Note: the PDK is modified. The flow below ran on ASAP7 with modified .lib files, in which the cells' delays, pin capacitances and power were randomly rescaled. The results are therefore not those of the original ASAP7. The other PDK files (.lef, .gds, wire RC) are unchanged.

--- src/rtl/uart_pkg.sv ---
// Shared UART receive constants: ASCII codes, RX state encoding, default bit timing.
// Pure declarations; no latency or flow control of its own.
package uart_pkg;

  localparam int CLKS_PER_BIT_DEFAULT = 217;

  localparam logic [7:0] ASCII_0  = 8'h30;
  localparam logic [7:0] ASCII_9  = 8'h39;
  localparam logic [7:0] ASCII_CR = 8'h0D;
  localparam logic [7:0] ASCII_LF = 8'h0A;

  typedef enum logic [1:0] {
    RX_IDLE  = 2'd0,
    RX_START = 2'd1,
    RX_DATA  = 2'd2,
    RX_STOP  = 2'd3
  } rx_state_t;

  function automatic logic is_digit(input logic [7:0] b);
    return (b >= ASCII_0) && (b <= ASCII_9);
  endfunction

  function automatic logic is_term(input logic [7:0] b);
    return (b == ASCII_CR) || (b == ASCII_LF);
  endfunction

endpackage

--- src/rtl/uart_rx_byte.sv ---
// 8N1 UART byte receiver with 2-flop input synchroniser; valid/frame_err pulse one cycle after
// the stop-bit sample. No backpressure: each byte is presented for exactly one cycle.
module uart_rx_byte
  import uart_pkg::*;
#(
  parameter int CLKS_PER_BIT = CLKS_PER_BIT_DEFAULT
) (
  input  logic       clk,
  input  logic       rst_n,
  input  logic       rx,
  output logic [7:0] data,
  output logic       valid,
  output logic       frame_err
);

  localparam int CNT_W = $clog2(CLKS_PER_BIT);
  localparam logic [CNT_W-1:0] HALF_LOAD = CNT_W'(CLKS_PER_BIT / 2 - 1);
  localparam logic [CNT_W-1:0] FULL_LOAD = CNT_W'(CLKS_PER_BIT - 1);

  generate
    if (CLKS_PER_BIT < 4) begin : g_bad_param
      $error("uart_rx_byte: CLKS_PER_BIT must be >= 4");
    end
  endgenerate

  logic             rx_m;
  logic             rx_s;
  logic             rx_prev;
  logic [1:0]       sync_fill;
  logic             armed;
  logic             fall;

  rx_state_t        state, state_nxt;
  logic [CNT_W-1:0] cnt, cnt_nxt;
  logic [2:0]       bit_idx, bit_idx_nxt;
  logic [7:0]       shreg, shreg_nxt;
  logic             valid_nxt;
  logic             ferr_nxt;
  logic             expiry;

  // Sync flops come out of reset high, so their first outputs are not real line samples;
  // sync_fill marks when rx_s reflects the pin, and armed needs a genuine high before any start.
  always_ff @(posedge clk or negedge rst_n) begin
    if (!rst_n) begin
      rx_m      <= 1'b1;
      rx_s      <= 1'b1;
      rx_prev   <= 1'b1;
      sync_fill <= 2'b00;
      armed     <= 1'b0;
    end else begin
      rx_m      <= rx;
      rx_s      <= rx_m;
      rx_prev   <= rx_s;
      sync_fill <= {sync_fill[0], 1'b1};
      armed     <= armed | (sync_fill[1] & rx_s);
    end
  end

  assign fall   = armed & rx_prev & ~rx_s;
  assign expiry = (cnt == '0);

  always_ff @(posedge clk or negedge rst_n) begin
    if (!rst_n) begin
      state     <= RX_IDLE;
      cnt       <= '0;
      bit_idx   <= '0;
      shreg     <= '0;
      valid     <= 1'b0;
      frame_err <= 1'b0;
    end else begin
      state     <= state_nxt;
      cnt       <= cnt_nxt;
      bit_idx   <= bit_idx_nxt;
      shreg     <= shreg_nxt;
      valid     <= valid_nxt;
      frame_err <= ferr_nxt;
    end
  end

  always_comb begin
    state_nxt   = state;
    cnt_nxt     = cnt;
    bit_idx_nxt = bit_idx;
    shreg_nxt   = shreg;
    valid_nxt   = 1'b0;
    ferr_nxt    = 1'b0;
    case (state)
      RX_IDLE: begin
        if (fall) begin
          cnt_nxt   = HALF_LOAD;
          state_nxt = RX_START;
        end
      end
      RX_START: begin
        if (!expiry) begin
          cnt_nxt = cnt - CNT_W'(1);
        end else if (rx_s) begin
          state_nxt = RX_IDLE;
        end else begin
          cnt_nxt     = FULL_LOAD;
          bit_idx_nxt = '0;
          state_nxt   = RX_DATA;
        end
      end
      RX_DATA: begin
        if (!expiry) begin
          cnt_nxt = cnt - CNT_W'(1);
        end else begin
          shreg_nxt = {rx_s, shreg[7:1]};
          cnt_nxt   = FULL_LOAD;
          if (bit_idx == 3'd7) begin
            state_nxt = RX_STOP;
          end else begin
            bit_idx_nxt = bit_idx + 3'd1;
          end
        end
      end
      RX_STOP: begin
        if (!expiry) begin
          cnt_nxt = cnt - CNT_W'(1);
        end else begin
          valid_nxt = rx_s;
          ferr_nxt  = ~rx_s;
          state_nxt = RX_IDLE;
        end
      end
      default: state_nxt = RX_IDLE;
    endcase
  end

  assign data = shreg;

endmodule

--- src/rtl/uart_number_rx.sv ---
// Parses CR/LF-terminated ASCII decimal lines from a UART into a held NUM_W-bit number;
// number_valid pulses 1 clk after the terminator byte. No backpressure: bytes are consumed as they arrive.
module uart_number_rx
  import uart_pkg::*;
#(
  parameter int CLKS_PER_BIT = CLKS_PER_BIT_DEFAULT,
  parameter int NUM_W        = 32
) (
  input  logic             clk,
  input  logic             rst_n,
  input  logic             uart_rx,
  output logic [NUM_W-1:0] number,
  output logic             number_valid,
  output logic             byte_valid,
  output logic             frame_err,
  output logic             overflow
);

  logic [7:0]       rx_data;
  logic [NUM_W-1:0] acc;
  logic             digit_seen;
  logic             line_bad;
  logic             acc_ovf;
  logic [NUM_W+3:0] acc_wide;
  logic [NUM_W+3:0] acc_x10;
  logic [NUM_W+3:0] acc_next;
  logic             step_ovf;

  uart_rx_byte #(
    .CLKS_PER_BIT(CLKS_PER_BIT)
  ) u_rx_byte (
    .clk      (clk),
    .rst_n    (rst_n),
    .rx       (uart_rx),
    .data     (rx_data),
    .valid    (byte_valid),
    .frame_err(frame_err)
  );

  // acc*10 + digit never exceeds 16*2^NUM_W, so four guard bits catch every wrap.
  assign acc_wide = {4'b0000, acc};
  assign acc_x10  = (acc_wide << 3) + (acc_wide << 1);
  assign acc_next = acc_x10 + {{NUM_W{1'b0}}, rx_data[3:0]};
  assign step_ovf = |acc_next[NUM_W+3:NUM_W];

  always_ff @(posedge clk or negedge rst_n) begin
    if (!rst_n) begin
      acc          <= '0;
      digit_seen   <= 1'b0;
      line_bad     <= 1'b0;
      acc_ovf      <= 1'b0;
      number       <= '0;
      number_valid <= 1'b0;
      overflow     <= 1'b0;
    end else begin
      number_valid <= 1'b0;
      if (frame_err) begin
        line_bad <= 1'b1;
      end else if (byte_valid) begin
        if (is_digit(rx_data)) begin
          acc        <= acc_next[NUM_W-1:0];
          digit_seen <= 1'b1;
          if (step_ovf) begin
            acc_ovf <= 1'b1;
          end
        end else if (is_term(rx_data)) begin
          // An empty or poisoned line still resets the parser for the next one.
          if (digit_seen && !line_bad) begin
            number       <= acc;
            number_valid <= 1'b1;
            overflow     <= acc_ovf;
          end
          acc        <= '0;
          digit_seen <= 1'b0;
          line_bad   <= 1'b0;
          acc_ovf    <= 1'b0;
        end else begin
          line_bad <= 1'b1;
        end
      end
    end
  end

endmodule

--- config.mk ---
export PLATFORM = asap7
export DESIGN_NAME = uart_number_rx
export DESIGN_NICKNAME = d
export VERILOG_FILES = /design/src/rtl/uart_pkg.sv /design/src/rtl/uart_rx_byte.sv /design/src/rtl/uart_number_rx.sv
export SDC_FILE = /design/constraint.sdc
export NUM_CORES = 1
export LEC_CHECK = 0
export BUFFER_PORTS_ARGS = -buffer_cell BUFx3_ASAP7_75t_R
export CORE_MARGIN = 1
export CORE_UTILIZATION = 65
export CORNER = WC
export DETAILED_ROUTE_END_ITERATION = 7
export PLACE_DENSITY = 0.95
export SLEW_MARGIN = 20
export SYNTH_ARGS = -nofsm -noshare
export SYNTH_HDL_FRONTEND = slang
export SYNTH_SLANG_ARGS = --single-unit
export TNS_END_PERCENT = 50
export WC_NLDM_LIB_FILES = /design/modified/asap7sc7p5t_AO_RVT_SS_nldm_211120.lib /design/modified/asap7sc7p5t_INVBUF_RVT_SS_nldm_220122.lib /design/modified/asap7sc7p5t_OA_RVT_SS_nldm_211120.lib /design/modified/asap7sc7p5t_SIMPLE_RVT_SS_nldm_211120.lib /design/modified/asap7sc7p5t_SEQ_RVT_SS_nldm_220123.lib
--- constraint.sdc ---
# times in ps, capacitances in fF
create_clock -name clk -period 1130 [get_ports clk]
set_clock_uncertainty 5 [all_clocks]
set_input_delay 113 -clock clk [delete_from_list [all_inputs] [get_ports clk]]
set_output_delay 113 -clock clk [all_outputs]
set_load 10 [all_outputs]
--- asap7_excerpts/config.mk ---
# Some lines of asap7/config.mk
# A value set with ?= is a default, which the design's own settings replace.
export DONT_USE_CELLS          = *x1p*_ASAP7* *xp*_ASAP7*
export DONT_USE_CELLS          += SDF* ICG*
export IO_PLACER_H             ?= M4
export IO_PLACER_V             ?= M5
export MIN_ROUTING_LAYER       ?= M2
export MIN_CLK_ROUTING_LAYER   ?= M4
export MAX_ROUTING_LAYER       ?= M7
--- asap7_excerpts/tech.lef ---
# Some lines of asap7/lef/asap7_tech_1x_201209.lef
LAYER M2
  TYPE ROUTING ;
  DIRECTION HORIZONTAL ;
  WIDTH 0.018 ;
  PITCH 0.045 0.036 ;
END M2
LAYER M3
  TYPE ROUTING ;
  DIRECTION VERTICAL ;
  PITCH 0.036 ;
  WIDTH 0.018 ;
END M3
LAYER M4
  TYPE ROUTING ;
  DIRECTION HORIZONTAL ;
  PITCH 0.048 ;
  WIDTH 0.024 ;
END M4
LAYER M5
  TYPE ROUTING ;
  DIRECTION VERTICAL ;
  PITCH 0.048 ;
  WIDTH 0.024 ;
END M5
LAYER M6
  TYPE ROUTING ;
  DIRECTION HORIZONTAL ;
  PITCH 0.064 ;
  WIDTH 0.032 ;
END M6
LAYER M7
  TYPE ROUTING ;
  DIRECTION VERTICAL ;
  PITCH 0.064 ;
  WIDTH 0.032 ;
  TYPE ROUTING ;
  DIRECTION VERTICAL ;
END M7
# Some lines of asap7/lef/asap7sc7p5t_28_R_1x_220121a.lef
SITE asap7sc7p5t
  CLASS CORE ;
  SIZE 0.054 BY 0.270 ;
END asap7sc7p5t
--- asap7_excerpts/setRC.tcl ---
# Some lines of asap7/setRC.tcl
# kohm/um and fF/um, for estimates until the routed wires are extracted.
set_layer_rc -layer M2 -resistance 4.62311E-02 -capacitance 1.84542E-01
set_layer_rc -layer M3 -resistance 3.63251E-02 -capacitance 1.53955E-01
set_layer_rc -layer M4 -resistance 2.03083E-02 -capacitance 1.89434E-01
set_layer_rc -layer M5 -resistance 1.93005E-02 -capacitance 1.71593E-01
set_layer_rc -layer M6 -resistance 1.18619E-02 -capacitance 1.76146E-01
set_layer_rc -layer M7 -resistance 1.25311E-02 -capacitance 1.47030E-01
set_wire_rc -signal -resistance 3.23151E-02 -capacitance 1.73323E-01
set_wire_rc -clock -resistance 5.13971E-02 -capacitance 1.44549E-01
--- asap7_excerpts/modified/cells.lib ---
/* Modified .lib (not the original ASAP7 values) */
/* An excerpt, not the whole library; the values are the modified ones that the flow read. It holds,
   for a selection of cell families, the type with the most total area after synthesis of the first
   run. It also covers part of the worst setup path after layout of the first run. Some of that
   path's arcs have their delay table, with only the index points near the path's slews and loads.
   Where several tables fit an arc's edges, the slowest sets its delay; tables that set no delay on
   this path are left out. The other tables are samples, cut to their first index points. All files
   have the units and conditions of the first. Other cells, attributes and tables are omitted. */
/* /design/modified/asap7sc7p5t_AO_RVT_SS_nldm_211120.lib (modified) */
library (asap7sc7p5t_AO_RVT_SS_nldm_211120) {
  delay_model : table_lookup;
  capacitive_load_unit (1,ff);
  leakage_power_unit : "1pW";
  time_unit : "1ps";
  voltage_unit : "1V";
  nom_voltage : 0.63;
  lu_table_template (delay_template_7x7_x1) {
    variable_1 : input_net_transition;
    variable_2 : total_output_net_capacitance;
  }
  cell (AO21x1_ASAP7_75t_R) {
    area : 0.08748;
    leakage_power () {
      value : 3398.56;
    }
    pin (Y) {
      direction : output;
      function : "(A1 * A2) + (B)";
      max_capacitance : 46.08;
    }
    pin (A1) {
      direction : input;
      capacitance : 0.658568;
      rise_capacitance : 0.658568;
      fall_capacitance : 0.649037;
    }
    pin (A2) {
      direction : input;
      capacitance : 0.676163;
      rise_capacitance : 0.675858;
      fall_capacitance : 0.676163;
    }
    pin (B) {
      direction : input;
      capacitance : 0.6773;
      rise_capacitance : 0.672436;
      fall_capacitance : 0.6773;
    }
  }
  cell (AOI211x1_ASAP7_75t_R) {
    area : 0.17496;
    pin (Y) {
      direction : output;
      function : "(!A1 * !B * !C) + (!A2 * !B * !C)";
      max_capacitance : 46.08;
      timing () {
        related_pin : "A1";
        timing_sense : negative_unate;
        timing_type : combinational;
        cell_rise (delay_template_7x7_x1) {
          index_1 ("10, 20, 40");
          index_2 ("1.44, 2.88");
          values ( \
            "27.0579, 40.3144", \
            "29.2453, 42.5099", \
            "32.9867, 46.3063" \
          );
        }
      }
    }
    pin (A1) {
      direction : input;
      capacitance : 0.973736;
      rise_capacitance : 0.970412;
      fall_capacitance : 0.973736;
    }
    pin (A2) {
      direction : input;
      capacitance : 1.07886;
      rise_capacitance : 1.0667;
      fall_capacitance : 1.07886;
    }
    pin (B) {
      direction : input;
      capacitance : 1.04975;
      rise_capacitance : 1.03857;
      fall_capacitance : 1.04975;
    }
    pin (C) {
      direction : input;
      capacitance : 1.15764;
      rise_capacitance : 1.15764;
      fall_capacitance : 1.15399;
    }
  }
}
/* /design/modified/asap7sc7p5t_INVBUF_RVT_SS_nldm_220122.lib (modified) */
library (asap7sc7p5t_INVBUF_RVT_SS_nldm_211120) {
  lu_table_template (delay_template_7x7_x1) {
    variable_1 : input_net_transition;
    variable_2 : total_output_net_capacitance;
  }
  cell (BUFx2_ASAP7_75t_R) {
    area : 0.0729;
    leakage_power () {
      value : 2866.57;
    }
    pin (Y) {
      direction : output;
      function : "A";
      max_capacitance : 92.16;
      timing () {
        related_pin : "A";
        timing_sense : positive_unate;
        timing_type : combinational;
        cell_rise (delay_template_7x7_x1) {
          index_1 ("5, 10");
          index_2 ("1.44, 2.88");
          values ( \
            "18.5494, 22.5756", \
            "19.9912, 24.0355" \
          );
        }
      }
    }
    pin (A) {
      direction : input;
      capacitance : 0.501435;
      rise_capacitance : 0.501435;
      fall_capacitance : 0.501311;
    }
  }
  cell (INVx1_ASAP7_75t_R) {
    area : 0.04374;
    leakage_power () {
      value : 883.947;
    }
    pin (Y) {
      direction : output;
      function : "!A";
      max_capacitance : 46.08;
      timing () {
        related_pin : "A";
        timing_sense : negative_unate;
        timing_type : combinational;
        cell_fall (delay_template_7x7_x1) {
          index_1 ("40, 80");
          index_2 ("1.44, 2.88");
          values ( \
            "15.2968, 20.7507", \
            "20.9657, 28.6181" \
          );
        }
      }
    }
    pin (A) {
      direction : input;
      capacitance : 0.526677;
      rise_capacitance : 0.526677;
      fall_capacitance : 0.526082;
    }
  }
}
/* /design/modified/asap7sc7p5t_OA_RVT_SS_nldm_211120.lib (modified) */
library (asap7sc7p5t_OA_RVT_SS_nldm_211120) {
  lu_table_template (delay_template_7x7_x1) {
    variable_1 : input_net_transition;
    variable_2 : total_output_net_capacitance;
  }
  power_lut_template (power_template_7x7_x1) {
    variable_1 : input_transition_time;
    variable_2 : total_output_net_capacitance;
  }
  cell (OA211x2_ASAP7_75t_R) {
    area : 0.11664;
    pin (Y) {
      direction : output;
      function : "(A1 * B * C) + (A2 * B * C)";
      max_capacitance : 92.16;
      timing () {
        related_pin : "A1";
        timing_sense : positive_unate;
        timing_type : combinational;
        cell_fall (delay_template_7x7_x1) {
          index_1 ("20, 40, 80");
          index_2 ("1.44, 2.88, 5.76");
          values ( \
            "45.959, 51.3249, 59.8062", \
            "50.0598, 55.4299, 63.9683", \
            "58.0499, 63.4716, 72.055" \
          );
        }
      }
    }
    pin (A1) {
      direction : input;
      capacitance : 0.470619;
      rise_capacitance : 0.468056;
      fall_capacitance : 0.470619;
    }
    pin (A2) {
      direction : input;
      capacitance : 0.500659;
      rise_capacitance : 0.500659;
      fall_capacitance : 0.500191;
    }
    pin (B) {
      direction : input;
      capacitance : 0.37954;
      rise_capacitance : 0.37954;
      fall_capacitance : 0.374332;
    }
    pin (C) {
      direction : input;
      capacitance : 0.390162;
      rise_capacitance : 0.390162;
      fall_capacitance : 0.383;
    }
  }
  cell (OA21x2_ASAP7_75t_R) {
    area : 0.10206;
    leakage_power () {
      value : 3144.56;
    }
    pin (Y) {
      direction : output;
      function : "(A1 * B) + (A2 * B)";
      max_capacitance : 92.16;
      internal_power () {
        related_pin : "B";
        when : "(!A1 * A2)";
        rise_power (power_template_7x7_x1) {
          index_1 ("5, 10, 20");
          index_2 ("1.44, 2.88, 5.76");
          values ( \
            "0.121136, 0.126457, 0.131415", \
            "0.119441, 0.124575, 0.129618", \
            "0.116578, 0.121227, 0.126263" \
          );
        }
      }
    }
    pin (A1) {
      direction : input;
      capacitance : 0.533525;
      rise_capacitance : 0.528664;
      fall_capacitance : 0.533525;
    }
    pin (A2) {
      direction : input;
      capacitance : 0.564641;
      rise_capacitance : 0.564641;
      fall_capacitance : 0.563831;
    }
    pin (B) {
      direction : input;
      capacitance : 0.552872;
      rise_capacitance : 0.552872;
      fall_capacitance : 0.546569;
    }
  }
}
/* /design/modified/asap7sc7p5t_SIMPLE_RVT_SS_nldm_211120.lib (modified) */
library (asap7sc7p5t_SIMPLE_RVT_SS_nldm_211120) {
  lu_table_template (delay_template_7x7_x1) {
    variable_1 : input_net_transition;
    variable_2 : total_output_net_capacitance;
  }
  power_lut_template (power_template_7x7_x1) {
    variable_1 : input_transition_time;
    variable_2 : total_output_net_capacitance;
  }
  cell (AND2x2_ASAP7_75t_R) {
    area : 0.08748;
    leakage_power () {
      value : 3884.55;
    }
    pin (Y) {
      direction : output;
      function : "(A * B)";
      max_capacitance : 92.16;
      timing () {
        related_pin : "A";
        timing_sense : positive_unate;
        timing_type : combinational;
        cell_rise (delay_template_7x7_x1) {
          index_1 ("5, 10, 20");
          index_2 ("1.44, 2.88, 5.76");
          values ( \
            "16.999, 20.4074, 26.4108", \
            "17.8556, 21.2624, 27.2699", \
            "19.4293, 22.8254, 28.8311" \
          );
        }
      }
    }
    pin (A) {
      direction : input;
      capacitance : 0.483296;
      rise_capacitance : 0.483296;
      fall_capacitance : 0.472126;
    }
    pin (B) {
      direction : input;
      capacitance : 0.529619;
      rise_capacitance : 0.529079;
      fall_capacitance : 0.529619;
    }
  }
  cell (FAx1_ASAP7_75t_R) {
    area : 0.20412;
    pin (CON) {
      direction : output;
      function : "(!A * !B) + (!A * !CI) + (!B * !CI)";
      max_capacitance : 46.08;
      timing () {
        related_pin : "B";
        timing_sense : negative_unate;
        timing_type : combinational;
        when : "(!A * CI)";
        cell_rise (delay_template_7x7_x1) {
          index_1 ("80, 160, 320");
          index_2 ("0.72, 1.44, 2.88, 5.76");
          values ( \
            "28.339, 34.2505, 44.3125, 64.1029", \
            "36.3642, 44.2236, 57.0953, 78.3572", \
            "46.928, 57.2681, 73.9881, 102.117" \
          );
        }
      }
    }
    pin (SN) {
      direction : output;
      function : "(A * B * !CI) + (A * !B * CI) + (!A * B * CI) + (!A * !B * !CI)";
      max_capacitance : 46.08;
    }
    pin (A) {
      direction : input;
      capacitance : 1.88319;
      rise_capacitance : 1.88319;
      fall_capacitance : 1.87949;
    }
    pin (B) {
      direction : input;
      capacitance : 2.06054;
      rise_capacitance : 2.0594;
      fall_capacitance : 2.06054;
    }
    pin (CI) {
      direction : input;
      capacitance : 1.56363;
      rise_capacitance : 1.55848;
      fall_capacitance : 1.56363;
    }
  }
  cell (MAJx2_ASAP7_75t_R) {
    area : 0.13122;
    leakage_power () {
      value : 4654.82;
    }
    pin (Y) {
      direction : output;
      function : "(A * B) + (A * C) + (B * C)";
      max_capacitance : 92.16;
    }
    pin (A) {
      direction : input;
      capacitance : 0.622586;
      rise_capacitance : 0.622265;
      fall_capacitance : 0.622586;
    }
    pin (B) {
      direction : input;
      capacitance : 1.17178;
      rise_capacitance : 1.16237;
      fall_capacitance : 1.17178;
    }
    pin (C) {
      direction : input;
      capacitance : 0.988536;
      rise_capacitance : 0.988536;
      fall_capacitance : 0.986624;
    }
  }
  cell (NAND2x1_ASAP7_75t_R) {
    area : 0.08748;
    leakage_power () {
      value : 2090.79;
    }
    pin (Y) {
      direction : output;
      function : "(!A) + (!B)";
      max_capacitance : 46.08;
      timing () {
        related_pin : "A";
        timing_sense : negative_unate;
        timing_type : combinational;
        cell_rise (delay_template_7x7_x1) {
          index_1 ("5, 10");
          index_2 ("0.72, 1.44");
          values ( \
            "9.96349, 13.1228", \
            "11.0579, 14.2443" \
          );
        }
      }
    }
    pin (A) {
      direction : input;
      capacitance : 0.961895;
      rise_capacitance : 0.961895;
      fall_capacitance : 0.928117;
    }
    pin (B) {
      direction : input;
      capacitance : 0.961422;
      rise_capacitance : 0.961326;
      fall_capacitance : 0.961422;
    }
  }
  cell (NOR2x1_ASAP7_75t_R) {
    area : 0.08748;
    leakage_power () {
      value : 1379.58;
    }
    pin (Y) {
      direction : output;
      function : "(!A * !B)";
      max_capacitance : 46.08;
      timing () {
        related_pin : "A";
        timing_sense : negative_unate;
        timing_type : combinational;
        cell_rise (delay_template_7x7_x1) {
          index_1 ("5, 10, 20");
          index_2 ("0.72, 1.44, 2.88");
          values ( \
            "7.25124, 9.6693, 14.4526", \
            "8.09994, 10.5359, 15.3389", \
            "9.56914, 12.0233, 16.8555" \
          );
        }
      }
    }
    pin (A) {
      direction : input;
      capacitance : 0.78037;
      rise_capacitance : 0.757866;
      fall_capacitance : 0.78037;
    }
    pin (B) {
      direction : input;
      capacitance : 0.793193;
      rise_capacitance : 0.793193;
      fall_capacitance : 0.791763;
    }
  }
  cell (OR3x1_ASAP7_75t_R) {
    area : 0.08748;
    leakage_power () {
      value : 2079.01;
    }
    pin (Y) {
      direction : output;
      function : "(A) + (B) + (C)";
      max_capacitance : 46.08;
    }
    pin (A) {
      direction : input;
      capacitance : 0.593113;
      rise_capacitance : 0.593113;
      fall_capacitance : 0.592314;
    }
    pin (B) {
      direction : input;
      capacitance : 0.551775;
      rise_capacitance : 0.544654;
      fall_capacitance : 0.551775;
    }
    pin (C) {
      direction : input;
      capacitance : 0.552338;
      rise_capacitance : 0.542689;
      fall_capacitance : 0.552338;
    }
  }
  cell (OR5x2_ASAP7_75t_R) {
    area : 0.13122;
    pin (Y) {
      direction : output;
      function : "(A) + (B) + (C) + (D) + (E)";
      max_capacitance : 92.16;
      timing () {
        related_pin : "E";
        timing_sense : positive_unate;
        timing_type : combinational;
        cell_rise (delay_template_7x7_x1) {
          index_1 ("40, 80, 160");
          index_2 ("2.88, 5.76");
          values ( \
            "32.4091, 38.9763", \
            "41.0092, 47.596", \
            "53.4034, 60.1203" \
          );
        }
      }
    }
    pin (A) {
      direction : input;
      capacitance : 0.520968;
      rise_capacitance : 0.520968;
      fall_capacitance : 0.51339;
    }
    pin (B) {
      direction : input;
      capacitance : 0.466639;
      rise_capacitance : 0.462782;
      fall_capacitance : 0.466639;
    }
    pin (C) {
      direction : input;
      capacitance : 0.464855;
      rise_capacitance : 0.458822;
      fall_capacitance : 0.464855;
    }
    pin (D) {
      direction : input;
      capacitance : 0.467386;
      rise_capacitance : 0.459275;
      fall_capacitance : 0.467386;
    }
    pin (E) {
      direction : input;
      capacitance : 0.508163;
      rise_capacitance : 0.49749;
      fall_capacitance : 0.508163;
    }
  }
  cell (TIEHIx1_ASAP7_75t_R) {
    area : 0.04374;
    leakage_power () {
      value : 2.36989;
    }
    pin (H) {
      direction : output;
      function : "1";
    }
  }
  cell (XNOR2x1_ASAP7_75t_R) {
    area : 0.17496;
    pin (Y) {
      direction : output;
      function : "(A * B) + (!A * !B)";
      max_capacitance : 46.08;
      timing () {
        related_pin : "B";
        timing_sense : positive_unate;
        timing_type : combinational;
        when : "A";
        cell_rise (delay_template_7x7_x1) {
          index_1 ("5, 10, 20");
          index_2 ("0.72, 1.44");
          values ( \
            "20.3235, 22.6903", \
            "21.2975, 23.667", \
            "23.142, 25.5103" \
          );
        }
      }
    }
    pin (A) {
      direction : input;
      capacitance : 1.65779;
      rise_capacitance : 1.64357;
      fall_capacitance : 1.65779;
    }
    pin (B) {
      direction : input;
      capacitance : 1.66828;
      rise_capacitance : 1.66143;
      fall_capacitance : 1.66828;
    }
  }
  cell (XNOR2x2_ASAP7_75t_R) {
    area : 0.16038;
    leakage_power () {
      value : 3214.36;
    }
    pin (Y) {
      direction : output;
      function : "(A * B) + (!A * !B)";
      max_capacitance : 92.16;
      internal_power () {
        related_pin : "B";
        when : "!A";
        rise_power (power_template_7x7_x1) {
          index_1 ("5, 10");
          index_2 ("1.44, 2.88");
          values ( \
            "0.409905, 0.415754", \
            "0.406155, 0.41188" \
          );
        }
      }
    }
    pin (A) {
      direction : input;
      capacitance : 1.07361;
      rise_capacitance : 1.07264;
      fall_capacitance : 1.07361;
    }
    pin (B) {
      direction : input;
      capacitance : 1.02196;
      rise_capacitance : 1.02196;
      fall_capacitance : 0.920641;
    }
  }
}
/* /design/modified/asap7sc7p5t_SEQ_RVT_SS_nldm_220123.lib (modified) */
library (asap7sc7p5t_SEQ_RVT_SS_nldm_220123) {
  lu_table_template (delay_template_7x7) {
    variable_1 : input_net_transition;
    variable_2 : total_output_net_capacitance;
  }
  power_lut_template (passive_power_template_7x1) {
    variable_1 : input_transition_time;
  }
  cell (DFFASRHQNx1_ASAP7_75t_R) {
    area : 0.37908;
    leakage_power () {
      value : 6286.89;
    }
    pin (QN) {
      direction : output;
      function : "IQN";
      max_capacitance : 46.08;
      timing () {
        related_pin : "CLK";
        timing_sense : non_unate;
        timing_type : rising_edge;
        cell_fall (delay_template_7x7) {
          index_1 ("10, 20, 40, 80");
          index_2 ("2.88, 5.76, 11.52");
          values ( \
            "104.692, 125.023, 157.398", \
            "108.339, 128.678, 161.033", \
            "115.184, 135.509, 167.899", \
            "126.126, 146.472, 178.867" \
          );
        }
      }
    }
    pin (CLK) {
      direction : input;
      capacitance : 0.433982;
      rise_capacitance : 0.433982;
      fall_capacitance : 0.433396;
      internal_power () {
        when : "(!D * !RESETN * !SETN * !QN)";
        rise_power (passive_power_template_7x1) {
          index_1 ("5, 10, 20");
          values ( \
            "0.171937, 0.170664, 0.168647" \
          );
        }
      }
    }
    pin (D) {
      direction : input;
      capacitance : 0.527811;
      rise_capacitance : 0.527811;
      fall_capacitance : 0.521693;
    }
    pin (RESETN) {
      direction : input;
      capacitance : 0.704025;
      rise_capacitance : 0.704025;
      fall_capacitance : 0.701066;
    }
    pin (SETN) {
      direction : input;
      capacitance : 1.02641;
      rise_capacitance : 1.02641;
      fall_capacitance : 1.0259;
    }
    ff (IQN,IQNN) {
      clear : "!SETN";
      clocked_on : "CLK";
      next_state : "!D";
      preset : "!RESETN";
    }
  }
}
The following results are with the modified .lib, not the original.
**Yosys cells after proc, flatten, opt, wreduce, memory -nomap -nowiden**

Index checks and enable logic that the tools add are counted.

- Output and inout port bits: 36
- Register bits after elaboration: 98
- Input port bits: 3
- Word-level logic and storage cells: 103

- Equality and inequality tests: 17
- Bitwise operators: 7
- Add/subtract/negate cells: 4
- $lt $le $gt $ge: 2
- Multiplexer cells: 37
- Reduce and logical (&&, ||, !) cells: 18

Operator list:

| cell | number |
|---|---|
| $mux W32 | 2 |
| $mux W8 | 5 |
| $add A35 B33 Y36 | 1 |
| $add A36 B4 Y36 | 1 |
| $pmux W8 S4 | 1 |
| $mux W1 | 17 |
| $eq A8 B4 Y1 const B | 2 |
| $reduce_and A5 Y1 | 3 |
| $mux W2 | 6 |
| $mux W3 | 4 |
| $ne A2 B1 Y1 const B | 6 |
| $ge A8 B6 Y1 const B | 1 |
| $le A8 B6 Y1 const B | 1 |
| $logic_not A8 Y1 | 1 |
| $ne A2 B2 Y1 const B | 4 |
| $pmux W2 S4 | 1 |
| $sub A8 B1 Y8 const B | 1 |
| $pmux W3 S2 | 1 |
| $reduce_and A3 Y1 | 2 |
| $reduce_bool A2 Y1 | 3 |
| $eq A2 B2 Y1 const B | 2 |
| $reduce_and A2 Y1 | 2 |
| $reduce_and A4 Y1 | 1 |
| $reduce_or A4 Y1 | 1 |
| 11 further kinds | 16 |

**Logic depth before layout (Yosys ltp)**

Gate-level depths: netlist of the first run.

- Depth after elaboration: 7
- Gate-level depth with buffers: 14
- Mapped depth without buffers: 13

**Cells and area by module**

Synthesis of the first run repeated with hierarchy kept, for this count alone.

- Cell total of the unflattened synthesis: 959
- Area total of the unflattened synthesis: 123.201 µm²

Modules (own cells, without submodules):

| module | seq. area each (µm²) | times used | cells each | area an instance (µm²) |
|---|---|---|---|---|
| uart_number_rx | 26.157 | 1 | 809 | 100.937 |
| uart_rx_byte | 10.993 | 1 | 150 | 22.264 |

**Worst setup path after synthesis of the first run**

OpenSTA, ideal clock, no wires.

- Path type: register to register
- Start point: register acc[0]
- End point: register acc[30]
- Clock period less this slack: 640.5 ps
- Setup time: 33.9 ps
- Buffers on the path: 0
- Data arrival time: 601.6 ps
- Cell stages (with the launch flop): 13
- Data required time: 1091.1 ps
- Setup slack: 489.5 ps
- Path through: DFFASRHQNx1 -> FAx1 -> FAx1 -> INVx1 -> AO21x1 -> AO221x2 -> AOI211x1 -> OR5x2 -> AO31x2 -> AO21x1 -> OA21x2 -> XNOR2x2 -> AO31x2

- Word-level cells in the longest chain between the ends: 3

Ends and longest elaborated chain:

| what | line | source |
|---|---|---|
| start: declaration | uart_number_rx.sv:20 | `logic [NUM_W-1:0] acc;` |
| start signal: assignment | uart_number_rx.sv:61 | `acc <= acc_next[NUM_W-1:0];` |
| $add A35 B33 Y36 | uart_number_rx.sv:42 | `assign acc_x10 = (acc_wide << 3) + (acc_wide << 1);` |
| $add A36 B4 Y36 | uart_number_rx.sv:43 | `assign acc_next = acc_x10 + {{NUM_W{1'b0}}, rx_data[3:0]};` |
| $mux W32 | uart_number_rx.sv:60 | `if (is_digit(rx_data)) begin` |

Every way passes these cells.
A chain may end at the register's enable or synchronous reset.

**Worst setup path in the final report of the first run**

- Start point: register acc[2]
- End point: register acc[28]

The elaborated chain is that of the path after synthesis.

**Use of the excerpt's cells after synthesis of the first run**

Cells by type:

| cell type | number | area of all instances (µm²) |
|---|---|---|
| DFFASRHQNx1 | 98 | 37.150 |
| XNOR2x2 | 58 | 9.302 |
| OA21x2 | 76 | 7.757 |
| NAND2x1 | 73 | 6.386 |
| AO21x1 | 62 | 5.424 |
| AND2x2 | 54 | 4.724 |
| INVx1 | 102 | 4.461 |
| BUFx2 | 59 | 4.301 |
| NOR2x1 | 44 | 3.849 |
| OR3x1 | 41 | 3.587 |
| OA211x2 | 14 | 1.633 |
| MAJx2 | 12 | 1.575 |
| AOI211x1 | 4 | 0.700 |
| FAx1 | 3 | 0.612 |
| XNOR2x1 | 1 | 0.175 |
| OR5x2 | 1 | 0.131 |
| TIEHIx1 | 1 | 0.044 |
| types not in the excerpt (25) | 243 | 29.291 |
| total | 946 | 121.101 |

**Worst setup path after layout of the first run, arc by arc**

Loads are pin plus wire capacitance. Wire resistance can move a delay away from a plain table lookup.

- Path type: register to register
- Clock arrival at the launching flip-flop: 75.0 ps

Arc by arc:

| cell type | pins | transitions | input wire delay (ps) | input slew (ps) | output load (fF) | arc delay (ps) |
|---|---|---|---|---|---|---|
| DFFASRHQNx1 | CLK->QN | rise->fall | 0.0 | 35.7 | 7.47 | 143.3 |
| FAx1 | CI->CON | fall->rise | 0.7 | 105.3 | 5.34 | 63.8 |
| FAx1 | CON->SN | rise->fall | 0.0 | 102.5 | 3.41 | 34.1 |
| FAx1 | B->CON | fall->rise | 0.3 | 88.9 | 1.82 | 38.1 |
| INVx1 | A->Y | rise->fall | 0.1 | 50.2 | 2.49 | 21.0 |
| OA211x2 | A1->Y | fall->fall | 0.2 | 23.9 | 0.85 | 44.6 |
| AO221x2 | C->Y | fall->fall | 0.1 | 18.6 | 3.10 | 63.2 |
| AOI211x1 | A1->Y | fall->rise | 0.4 | 31.3 | 2.87 | 44.4 |
| OR5x2 | E->Y | rise->rise | 0.4 | 73.2 | 3.00 | 39.7 |
| AO31x2 | A3->Y | rise->rise | 0.4 | 20.0 | 2.80 | 38.1 |
| AO21x1 | A2->Y | rise->rise | 0.3 | 28.9 | 2.40 | 42.0 |
| OA21x2 | A2->Y | rise->rise | 0.2 | 40.1 | 1.74 | 36.9 |
| XNOR2x1 | B->Y | rise->rise | 0.1 | 18.8 | 0.59 | 22.5 |
| AO22x1 | B2->Y | rise->rise | 0.0 | 15.9 | 0.62 | 31.4 |

- Data arrival time: 741.1 ps
- Data required time: 1170.5 ps
- Setup slack: 429.4 ps

The following results are with the modified .lib, not the original.
==> summary.txt, run 1 <==
Chip Width -> 15.6 um
# hold bufs at CTS -> 0
via count -> 8611
Post-Route Setup TNS -> 0 ps
Pwr Density -> 976 nW/um^2
Post-Synthesis Cells -> 946
Sequential Power Share -> 0.377
Rel. slew slack -> 0.253
commonest non-fill, non-tap cells in the layout -> 102 x INVx1, 99 x TIEHIx1, 98 x DFFASRHQNx1
Avg Vias per Cell -> 7.55
critical path type -> reg2reg
synth top area cells -> DFFASRHQNx1 31%, XNOR2x2 7.7%, OA21x2 6.4%
Core ar. -> 184 um^2
Clock Power Share -> 0.449
Max Slew Vio Count -> 0
post-route DRC violation count -> 0
Clock transition at path regs -> 39 ps
switching share of power -> 0.374
vias in the first global route -> 7528
commonest non-fill, non-tap cell in the layout -> INVx1
largest net degree at the start of global routing -> 63
share of the synthesized area in the top cell type -> 0.307
gp weighted congestion -> 0.597
IO Port Bufs -> 38
Ports -> 39
Rows -> 50
nets@finish -> 1042
worst-skew pair later-pin latency -> 76 ps
CTS tree -> built
register area -> 37.1 um^2
critical path endpoint -> acc[28]$_DFFE_PN0P_
r2r startpoint -> acc[2]$_DFFE_PN0P_
number of nets with antenna violations after routing -> 0
Synth Register Bits -> 98
post-route clock period utilization -> 0.620
setup slack after placement -> 435 ps
CP arrival -> 741 ps
Core Util, Final -> 0.707
cell accounting for the most synthesized area -> DFFASRHQNx1
RSZ-0062 raised after global routing -> no
clk sink count -> 98
Worst Path Max Fanout -> 7
reg2reg path depth -> 12
total track usage -> 0.109
R2R Setup Slk -> 429 ps
CTS Buffer Depth -> 2
VDD IR-drop max -> 0.709 mV
Chip Height -> 15.6 um
NetSw -> 0.0000474 W
ratio of cells with drive above 1 in the final layout -> 0.324
ANT cells -> 0
unique cell type count in the Yosys netlist -> 42
reg-to-reg critical path endpoint -> acc[28]$_DFFE_PN0P_
Worst Path Required -> 1170 ps
dpl cells -> 1125
post-CTS sizing -> 0
min cycle time layout -> 701 ps
YS warnings -> 1
Worst Tran Pin Value -> 239 ps
crit path from -> acc[2]$_DFFE_PN0P_
Wirelength per Cell -> 1.94 um
Worst Setup Start Kind -> flip-flop
FMAX -> 1430 MHz
final hold violations -> 0
leakage -> 2590 nW
status -> complete, no violations
WL final -> 2.21 mm
H-Tree Depth -> 3
part of the power in combinational logic -> 0.174
area used by multi-input combinational logic -> 74.7 um^2
cts bufs inserted -> 9
DR pass1 iterations -> 4
setup bufs post-CTS -> 0
Mapped Avg Cell Area -> 0.128 um^2
max cap viols -> 0
DRT iter0 DRCs -> 225
GRT overflow -> 0
worst hold path type -> in2reg
final non-filler cell total -> 1141
critical path endpoint category -> flip-flop
synthesized cell area -> 121 um^2
P&R area growth vs syn -> 7.19%
Clk Tree Root Cell -> BUFx4
final worst setup slack -> 429 ps
fillers -> 905
post-DP HPWL -> 1.59 mm
first-pass GRT wire length -> 3.55 mm
FFs w/ async S/R, synth -> 1.00
post-synthesis sequential area ratio -> 0.307
internal power -> 0.0000766 W
die area -> 245 um^2
Initial Utilization -> 0.659
# setup viols final -> 0
ys flop type -> DFFASRHQNx1
power groups by stage:
| stage | Clock (W) | Sequential (W) | Combinational [W] |
|---|---|---|---|
| after floorplan | 0 | 0.0000472 | 0.0000210 |
| after global placement | 0 | 0.0000488 | 0.0000215 |
| after detailed placement | 0 | 0.0000489 | 0.0000220 |
| after CTS | 0.0000573 | 0.0000477 | 0.0000220 |
| after global routing | 0.0000599 | 0.0000480 | 0.0000232 |
| final | 0.0000569 | 0.0000477 | 0.0000221 |
Yosys cell counts (5+ instances only):
cell type    number
OR3x1            41
AOI22x1           8
AO21x1           62
AO22x1           23
AO31x2            5
AO32x1            7
AND4x1           14
DFFASRHQNx1      98
NOR2x1           44
AOI21x1          21
OR2x2            21
OA21x2           76
BUFx2            59
MAJx2            12
XNOR2x2          58
INVx1           102
AND3x1           53
NAND2x1          73
OA211x2          14
NOR3x1            5
AND2x2           54
OR4x1             7
XOR2x2           26
OAI21x1          24
cell type report:
cell class	count	area share
clock inverter	5	0.00786
tap	100	0.0225
clock buffer	11	0.0113
timing repair buffer	44	0.0291
inverter	102	0.0344
multi-input combinational	682	0.575
sequential	98	0.286
tie	99	0.0334
critical path: stages (launching register included):
cell	delay (ps)
DFFASRHQNx1	143
FAx1	98
FAx1	38
INVx1	21
OA211x2	45
AO221x2	63
AOI211x1	44
OR5x2	40
AO31x2	38
AO21x1	42
OA21x2	37
XNOR2x1	22
AO22x1	31
stage by stage:
step / hold WS, ps / cell area, um^2 / total power [W]
after floorplan: 55.6 / 125 / 0.0000682
after global placement: 55.7 / 127 / 0.0000703
after detailed placement: 56.1 / 127 / 0.0000708
after CTS: 18.6 / 130 / 0.000127
after global routing: 13.2 / 130 / 0.000131
final: 17.9 / 130 / 0.000127
state kept, by name, indices dropped and copies added (netlist names), 2 cells and up:
signal	cells
acc	32
number	32
u_rx_byte.cnt	8
u_rx_byte.data	8
u_rx_byte.bit_idx	3
u_rx_byte.state	2
u_rx_byte.sync_fill	2
logic make-up after synthesis:
| kind of cell | after synthesis | synth area share |
|---|---|---|
| flops | 98 | 0.307 |
| fa+ha+maj | 15 | 0.0181 |
| compound gates | 260 | 0.243 |
| simple gates | 321 | 0.241 |
| other cells | 1 | 0.000361 |
| buf+inv | 165 | 0.0762 |
| xor+xnor | 86 | 0.114 |
how the worst min path moves through the flow:
stage,start,to,cells past startpoint
after global placement,u_rx_byte.rx_m$_DFF_PN1_,u_rx_byte.rx_s$_DFF_PN1_,1
after detailed placement,u_rx_byte.rx_m$_DFF_PN1_,u_rx_byte.rx_s$_DFF_PN1_,1
after global routing,uart_rx,u_rx_byte.rx_m$_DFF_PN1_,1
final,uart_rx,u_rx_byte.rx_m$_DFF_PN1_,1
after CTS,uart_rx,u_rx_byte.rx_m$_DFF_PN1_,1
after floorplan,u_rx_byte.rx_m$_DFF_PN1_,u_rx_byte.rx_s$_DFF_PN1_,1
layer usage:
metal,part of all wire,wire length [um],vias up,GRT usage
M1,-,-,3269,-
M4,0.11,253,39,0.0206
M5,0.014,32,0,0.0191
M3,0.52,1140,554,0.225
M7,0,0,-,0
M6,0,0,0,0
M2,0.35,784,4749,0.263
No activity file was read; power rests on OpenSTA's default activity.
==> inputs of run 2 (changes only) <==
Settings changed: ABC_AREA from default to 1, CORE_UTILIZATION 65 to 63.
Clock period 1130 ps to 670 ps, I/O delays scaled along.
The following results are with the modified .lib, not the original.
==> run 2 against run 1 <==
Net effect: clock power rose by 50%; fmax rose by 43%; via count rose by 7.1%; die area rose by 18%; register-to-register slack got worse by 250 ps; critical endpoint is now acc_ovf$_DFFE_PN0P_.
==> summary.txt, run 2 <==
CTS Buffer Depth -> 2 (unchanged)
Wirelength per Cell -> 1.64 um (was 1.94 um)
critical path type -> reg2reg (unchanged)
cell accounting for the most synthesized area -> DFFASRHQNx1 (unchanged)
Synth Register Bits -> 98 (unchanged)
R2R Setup Slk -> 181 ps (was 429 ps)
DR pass1 iterations -> 4 (unchanged)
Worst Tran Pin Value -> 194 ps (was 239 ps)
reg-to-reg critical path endpoint -> acc_ovf$_DFFE_PN0P_ (was acc[28]$_DFFE_PN0P_)
Clock transition at path regs -> 40 ps (was 39 ps)
share of the synthesized area in the top cell type -> 0.263 (was 0.307)
final non-filler cell total -> 1449 (was 1141)
IO Port Bufs -> 38 (unchanged)
reg2reg path depth -> 18 (was 12)
Core ar. -> 221 um^2 (was 184 um^2)
crit path from -> acc[28]$_DFFE_PN0P_ (was acc[2]$_DFFE_PN0P_)
RSZ-0062 raised after global routing -> no (unchanged)
cts bufs inserted -> 9 (unchanged)
biggest regs -> acc: 32 flops, number: 32 flops (unchanged)
synthesized cell area -> 141 um^2 (was 121 um^2)
DRT iter0 DRCs -> 183 (was 225)
largest net degree at the start of global routing -> 54 (was 63)
Post-Synthesis Cells -> 1202 (was 946)
post-route DRC violation count -> 0 (unchanged)
hold_sp -> uart_rx (unchanged)
Worst Path Max Fanout -> 10 (was 7)
Pwr Density -> 1400 nW/um^2 (was 976 nW/um^2)
H-Tree Depth -> 3 (unchanged)
worst hold path depth -> 3 (was 1)
number of nets with antenna violations after routing -> 0 (unchanged)
FMAX -> 2040 MHz (was 1430 MHz)
WP buf/inv -> 5 (was 1)
Tot Pwr -> 0.000211 W (was 0.000127 W)
ANT cells -> 0 (unchanged)
P&R area growth vs syn -> 7.02% (was 7.19%)
first-pass GRT wire length -> 3.96 mm (was 3.55 mm)
setup bufs post-CTS -> 0 (unchanged)
YS warnings -> 1 (unchanged)
commonest non-fill, non-tap cells in the layout -> 357 x NOR2x1, 202 x INVx1, 99 x TIEHIx1 (was 102 x INVx1, 99 x TIEHIx1, 98 x DFFASRHQNx1)
Post-Route Setup TNS -> 0 ps (unchanged)
VDD IR-drop max -> 1.34 mV (was 0.709 mV)
ys flop type -> DFFASRHQNx1 (unchanged)
clk sink count -> 98 (unchanged)
Mapped Avg Cell Area -> 0.118 um^2 (was 0.128 um^2)
worst hold path type -> in2reg (unchanged)
nets@finish -> 1340 (was 1042)
CTS tree -> built (unchanged)
Avg Vias per Cell -> 6.36 (was 7.55)
ratio of cells with drive above 1 in the final layout -> 0.240 (was 0.324)
Chip Height -> 17.0 um (was 15.6 um)
Ports -> 39 (unchanged)
WL final -> 2.38 mm (was 2.21 mm)
fillers -> 1004 (was 905)
vias in the first global route -> 8678 (was 7528)
M3 Track Usage GR -> 0.228 (was 0.225)
FFs w/ async S/R, synth -> 1.00 (unchanged)
unique cell type count in the Yosys netlist -> 40 (was 42)
r2r startpoint -> acc[28]$_DFFE_PN0P_ (was acc[2]$_DFFE_PN0P_)
Rel. slew slack -> 0.393 (was 0.253)
M4 Usage GRT -> 0.0164 (was 0.0206)
# setup viols final -> 0 (unchanged)
total track usage -> 0.104 (was 0.109)
max cap viols -> 0 (unchanged)
GRT overflow -> 0 (unchanged)
min cycle time layout -> 489 ps (was 701 ps)
gp weighted congestion -> 0.580 (was 0.597)
dominant cell by count in the synthesized netlist -> NOR2x1 (was INVx1)
die area -> 288 um^2 (was 245 um^2)
CP max stage cell -> DFFASRHQNx1 (unchanged)
CP arrival -> 533 ps (was 741 ps)
Clk Tree Root Cell -> BUFx4 (unchanged)
dpl cells -> 1430 (was 1125)
worst-skew pair later-pin latency -> 75 ps (was 76 ps)
critical path endpoint category -> flip-flop (unchanged)
Worst Path Required -> 714 ps (was 1170 ps)
final hold violations -> 0 (unchanged)
post-route clock period utilization -> 0.730 (was 0.620)
Most common cell on crit path -> NOR2x1 (was FAx1)
leakage -> 2500 nW (was 2590 nW)
global route hottest layer -> M2 (unchanged)
critical path, cell by cell -> FAx1 > INVx1 > NOR2x1 > INVx2 > NOR2x1 > INVx1 > NOR2x1 > NOR2x1 > INVx2 > NOR2x1 > INVx1 > NOR2x1 > NOR2x1 > NOR2x1 > NOR3x1 > NOR2x1 > NOR2x1 > NOR2x2 (was FAx1 > FAx1 > INVx1 > OA211x2 > AO221x2 > AOI211x1 > OR5x2 > AO31x2 > AO21x1 > OA21x2 > XNOR2x1 > AO22x1)
Chip Width -> 17.0 um (was 15.6 um)
Rows -> 55 (was 50)
Initial Utilization -> 0.639 (was 0.659)
Max Slew Vio Count -> 0 (unchanged)
post-synthesis sequential area ratio -> 0.263 (was 0.307)
commonest non-fill, non-tap cell in the layout -> NOR2x1 (was INVx1)
synth top area cells -> DFFASRHQNx1 26%, NOR2x1 22%, NOR3x1 8.8% (was DFFASRHQNx1 31%, XNOR2x2 7.7%, OA21x2 6.4%)
GR Util M2 -> 0.236 (was 0.263)
CP top delay family -> flip-flops (was compound AO/OA/AOI/OAI gates)
Max stage delay on crit path -> 171 ps (was 143 ps)
via count -> 9219 (was 8611)
Worst Setup Start Kind -> flip-flop (unchanged)
status -> complete, no violations (unchanged)
Commonest cells post-synth -> 357 x NOR2x1, 202 x INVx1, 98 x DFFASRHQNx1, 78 x INVx2, 78 x NOR3x1 (was 102 x INVx1, 98 x DFFASRHQNx1, 76 x OA21x2, 73 x NAND2x1, 62 x AO21x1)
hold path endpoint -> u_rx_byte.rx_m$_DFF_PN1_ (unchanged)
post-DP HPWL -> 1.89 mm (was 1.59 mm)
-- run 2: worst max-delay path by stage --
stage                          end  depth (start not counted)
6_report       acc_ovf$_DFFE_PN0P_                         18
5_1_grt        acc_ovf$_DFFE_PN0P_                         18
4_1_cts        acc_ovf$_DFFE_PN0P_                         18
3_5_place_dp   acc_ovf$_DFFE_PN0P_                         18
3_3_place_gp   acc_ovf$_DFFE_PN0P_                         18
2_1_floorplan  acc[29]$_DFFE_PN0P_                         16
-- run 2: through the flow --
| stage | instance area, um^2 | util | hold WS [ps] | worst slack [ps] |
|---|---|---|---|---|
| after floorplan | 146 | - | 19.6 | 251 |
| after detailed placement | 149 | 0.673 | 57.5 | 192 |
| after global placement | 149 | 0.673 | 56.5 | 198 |
| final | 151 | 0.684 | 11.7 | 181 |
| after global routing | 151 | 0.684 | 7.21 | 168 |
| after CTS | 151 | 0.683 | 3.30 | 184 |
-- run 2: what timing repair did --
item,in CTS,in global routing
gates resized for setup,0,0
hold endpoints to repair,1,1
hold buffers,2,1
-- run 2: tightest hold or removal path, stage by stage --
cell	delay (ps)
BUFx2	17
BUFx3	18
BUFx2	19
-- run 2: final cells by class --
class                           count  area, um^2  share of cell area
Inverter                          293        14.4              0.0950
Timing Repair Buffer               44        3.88              0.0256
Sequential cell                    98        37.1               0.246
Multi-Input combinational cell    789        86.2               0.570
Tie cell                           99        4.33              0.0286
Clock buffer                        9       0.919             0.00607
Tap cell                          110        3.21              0.0212
Clock inverter                      7        1.25             0.00829
-- run 2: logic make-up after synthesis --
logic type / count (synthesis) / share of synthesized area
fa+ha+maj: 13 / 0.0136
simple gates: 634 / 0.474
compound gates: 107 / 0.0804
flops: 98 / 0.263
other cells: 1 / 0.000309
xor+xnor: 35 / 0.0413
buf+inv: 314 / 0.127
-- run 2: power breakdown --
group	switching (W)	internal, W
Clock	0.0000556	0.0000299
Combinational	0.0000287	0.0000191
Sequential	0.00000551	0.0000699
Total	0.0000898	0.000119
-- run 2: layer usage --
metal / routed length [um] / share of wire
M7: 0 / 0
M5: 54 / 0.023
M2: 850 / 0.36
M3: 1260 / 0.53
M4: 213 / 0.089
M6: 0 / 0
==> inputs of run 3 (changes only) <==
Settings changed: CORE_UTILIZATION 63 to 57, PLACE_DENSITY 0.95 to 0.91.
Clock period 670 ps to 420 ps, I/O delays scaled along.
The following results are with the modified .lib, not the original.
==> run 3 against run 2 <==
Net effect: global-route usage down 0.40 points; via count up 1.9%; sequential share of layout area down 0.76 points; critical path depth up 1; non-clock buffer count up 49; sequential power up 60%; total power up 87%; critical path type unchanged.
==> summary.txt, run 3 (synthesis gave the netlist of run 2 again) <==
worst-skew pair later-pin latency -> 76 ps (was 75 ps)
Initial Utilization -> 0.574 (was 0.639)
commonest non-fill, non-tap cells in the layout -> 357 x NOR2x1, 202 x INVx1, 99 x TIEHIx1 (unchanged)
commonest non-fill, non-tap cell in the layout -> NOR2x1 (unchanged)
critical path type -> reg2reg (unchanged)
# setup viols final -> 0 (unchanged)
Wirelength per Cell -> 1.70 um (was 1.64 um)
dpl cells -> 1475 (was 1430)
post-CTS sizing -> 0 (unchanged)
max cap viols -> 0 (unchanged)
Rows -> 58 (was 55)
min cycle time layout -> 409 ps (was 489 ps)
ratio of cells with drive above 1 in the final layout -> 0.267 (was 0.240)
Chip Width -> 17.7 um (was 17.0 um)
H-Tree Depth -> 3 (unchanged)
worst hold path type -> in2reg (unchanged)
status -> complete, no violations (unchanged)
DR pass1 iterations -> 3 (was 4)
Post-Route Setup TNS -> 0 ps (unchanged)
biggest regs -> acc: 32 flops, number: 32 flops (unchanged)
CTS Buffer Depth -> 2 (unchanged)
GRT overflow -> 0 (unchanged)
gp weighted congestion -> 0.565 (was 0.580)
WL final -> 2.55 mm (was 2.38 mm)
RSZ-0062 raised after global routing -> no (unchanged)
cts bufs inserted -> 9 (unchanged)
Max Slew Vio Count -> 0 (unchanged)
Clk Tree Root Cell -> BUFx4 (unchanged)
largest net degree at the start of global routing -> 37 (was 54)
Worst Setup Start Kind -> flip-flop (unchanged)
Chip Height -> 17.7 um (was 17.0 um)
final hold violations -> 0 (unchanged)
total track usage -> 0.0999 (was 0.104)
Worst Path Max Fanout -> 5 (was 10)
CTS tree -> built (unchanged)
die area -> 315 um^2 (was 288 um^2)
final worst setup slack -> 10.7 ps (was 181 ps)
setup slack after placement -> -6.20 ps (was 192 ps)
post-route clock period utilization -> 0.974 (was 0.730)
FMAX -> 2440 MHz (was 2040 MHz)
first-pass GRT wire length -> 4.21 mm (was 3.96 mm)
Tot Pwr -> 0.000394 W (was 0.000211 W)
via count -> 9395 (was 9219)
fillers -> 1141 (was 1004)
ANT cells -> 0 (unchanged)
Rel. slew slack -> 0.475 (was 0.393)
Pwr Density -> 2520 nW/um^2 (was 1400 nW/um^2)
vias in the first global route -> 9103 (was 8678)
leakage -> 2660 nW (was 2500 nW)
post-DP HPWL -> 1.98 mm (was 1.89 mm)
CP arrival -> 455 ps (was 533 ps)
P&R area growth vs syn -> 10.4% (was 7.02%)
post-route DRC violation count -> 0 (unchanged)
Core Util, Final -> 0.634 (was 0.684)
Worst Tran Pin Value -> 168 ps (was 194 ps)
nets@finish -> 1389 (was 1340)
critical path endpoint category -> flip-flop (unchanged)
Core ar. -> 246 um^2 (was 221 um^2)
Ports -> 39 (unchanged)
Clock transition at path regs -> 38 ps (was 40 ps)
clk sink count -> 98 (unchanged)
Worst Path Required -> 466 ps (was 714 ps)
number of nets with antenna violations after routing -> 0 (unchanged)
DRT iter0 DRCs -> 169 (was 183)
VDD IR-drop max -> 2.16 mV (was 1.34 mV)
final non-filler cell total -> 1504 (was 1449)
Avg Vias per Cell -> 6.25 (was 6.36)
IO Port Bufs -> 38 (unchanged)
[run 3: changes by cell type in the layout (fill, tap and decap cells not counted), sizes merged]
cell / previous run / this run
INV: 298 / 295
BUF: 53 / 105
[run 3: routing by layer]
metal | global-route usage | routed length [um]
M3 | 0.226 | 1390
M6 | 0 | 0
M2 | 0.219 | 859
M4 | 0.0183 | 255
M7 | 0 | 0
M5 | 0.0185 | 42
[run 3: critical path, stage by stage (launching register included)]
cell,delay [ps]
DFFASRHQNx1,118
BUFx2,43
INVx1,20
AND3x1,33
NOR2x1,19
NAND2x1,19
NOR2x1,13
INVx1,9
NOR2x1,8
NOR2x1,9
INVx2,6
NOR2x1,8
INVx1,11
NOR2x1,9
NOR2x1,7
NOR2x1,8
NOR3x1,10
NOR2x1,9
NOR2x1,11
NOR2x2,6
[run 3: power breakdown]
part           internal [W]  leakage (nW)   total, W  switching [W]
Combinational     0.0000311          2290  0.0000785      0.0000451
Clock              0.000111          78.9   0.000195      0.0000840
Sequential         0.000112           293   0.000121     0.00000860
[run 3: final cells by class]
cell class                      instances  area [um^2]  share of cell area
Clock buffer                           12         2.23              0.0143
Clock inverter                          4        0.875             0.00560
Inverter                              293         14.4              0.0921
Multi-Input combinational cell        789         86.2               0.552
Sequential cell                        98         37.1               0.238
Tap cell                              116         3.38              0.0217
Tie cell                               99         4.33              0.0277
Timing Repair Buffer                   93         7.60              0.0487
[run 3: final timing paths]
path                                             startpoint                                to  slack (ps)  depth (start not counted)
hold reg to reg            u_rx_byte.sync_fill[0]$_DFF_PN0_  u_rx_byte.sync_fill[1]$_DFF_PN0_          54                          1
hold / removal                                      uart_rx          u_rx_byte.rx_m$_DFF_PN1_           8                          4
min in group asynchronous                             rst_n       u_rx_byte.rx_prev$_DFF_PN1_          22                          5
max in group asynchronous                             rst_n     u_rx_byte.data[4]$_DFFE_PN0P_         306                          5
setup reg to reg                        acc[30]$_DFFE_PN0P_               acc_ovf$_DFFE_PN0P_          11                         19
setup / recovery                        acc[30]$_DFFE_PN0P_               acc_ovf$_DFFE_PN0P_          11                         19
[run 3: repair_timing]
action	4_1_cts	5_1_grt
setup buffers	1	4
pin swaps	1	0
gates cloned	0	0
hold buffers	8	0
setup endpoints to repair	14	3
hold endpoints to repair	34	0
[run 3: per-stage QoR]
stage,area [um^2],hold slack [ps]
finish,156,7.64
global route,156,0.486
CTS,156,3.07
detailed placement,152,36.2
global placement,152,36.2
floorplan,146,-5.41
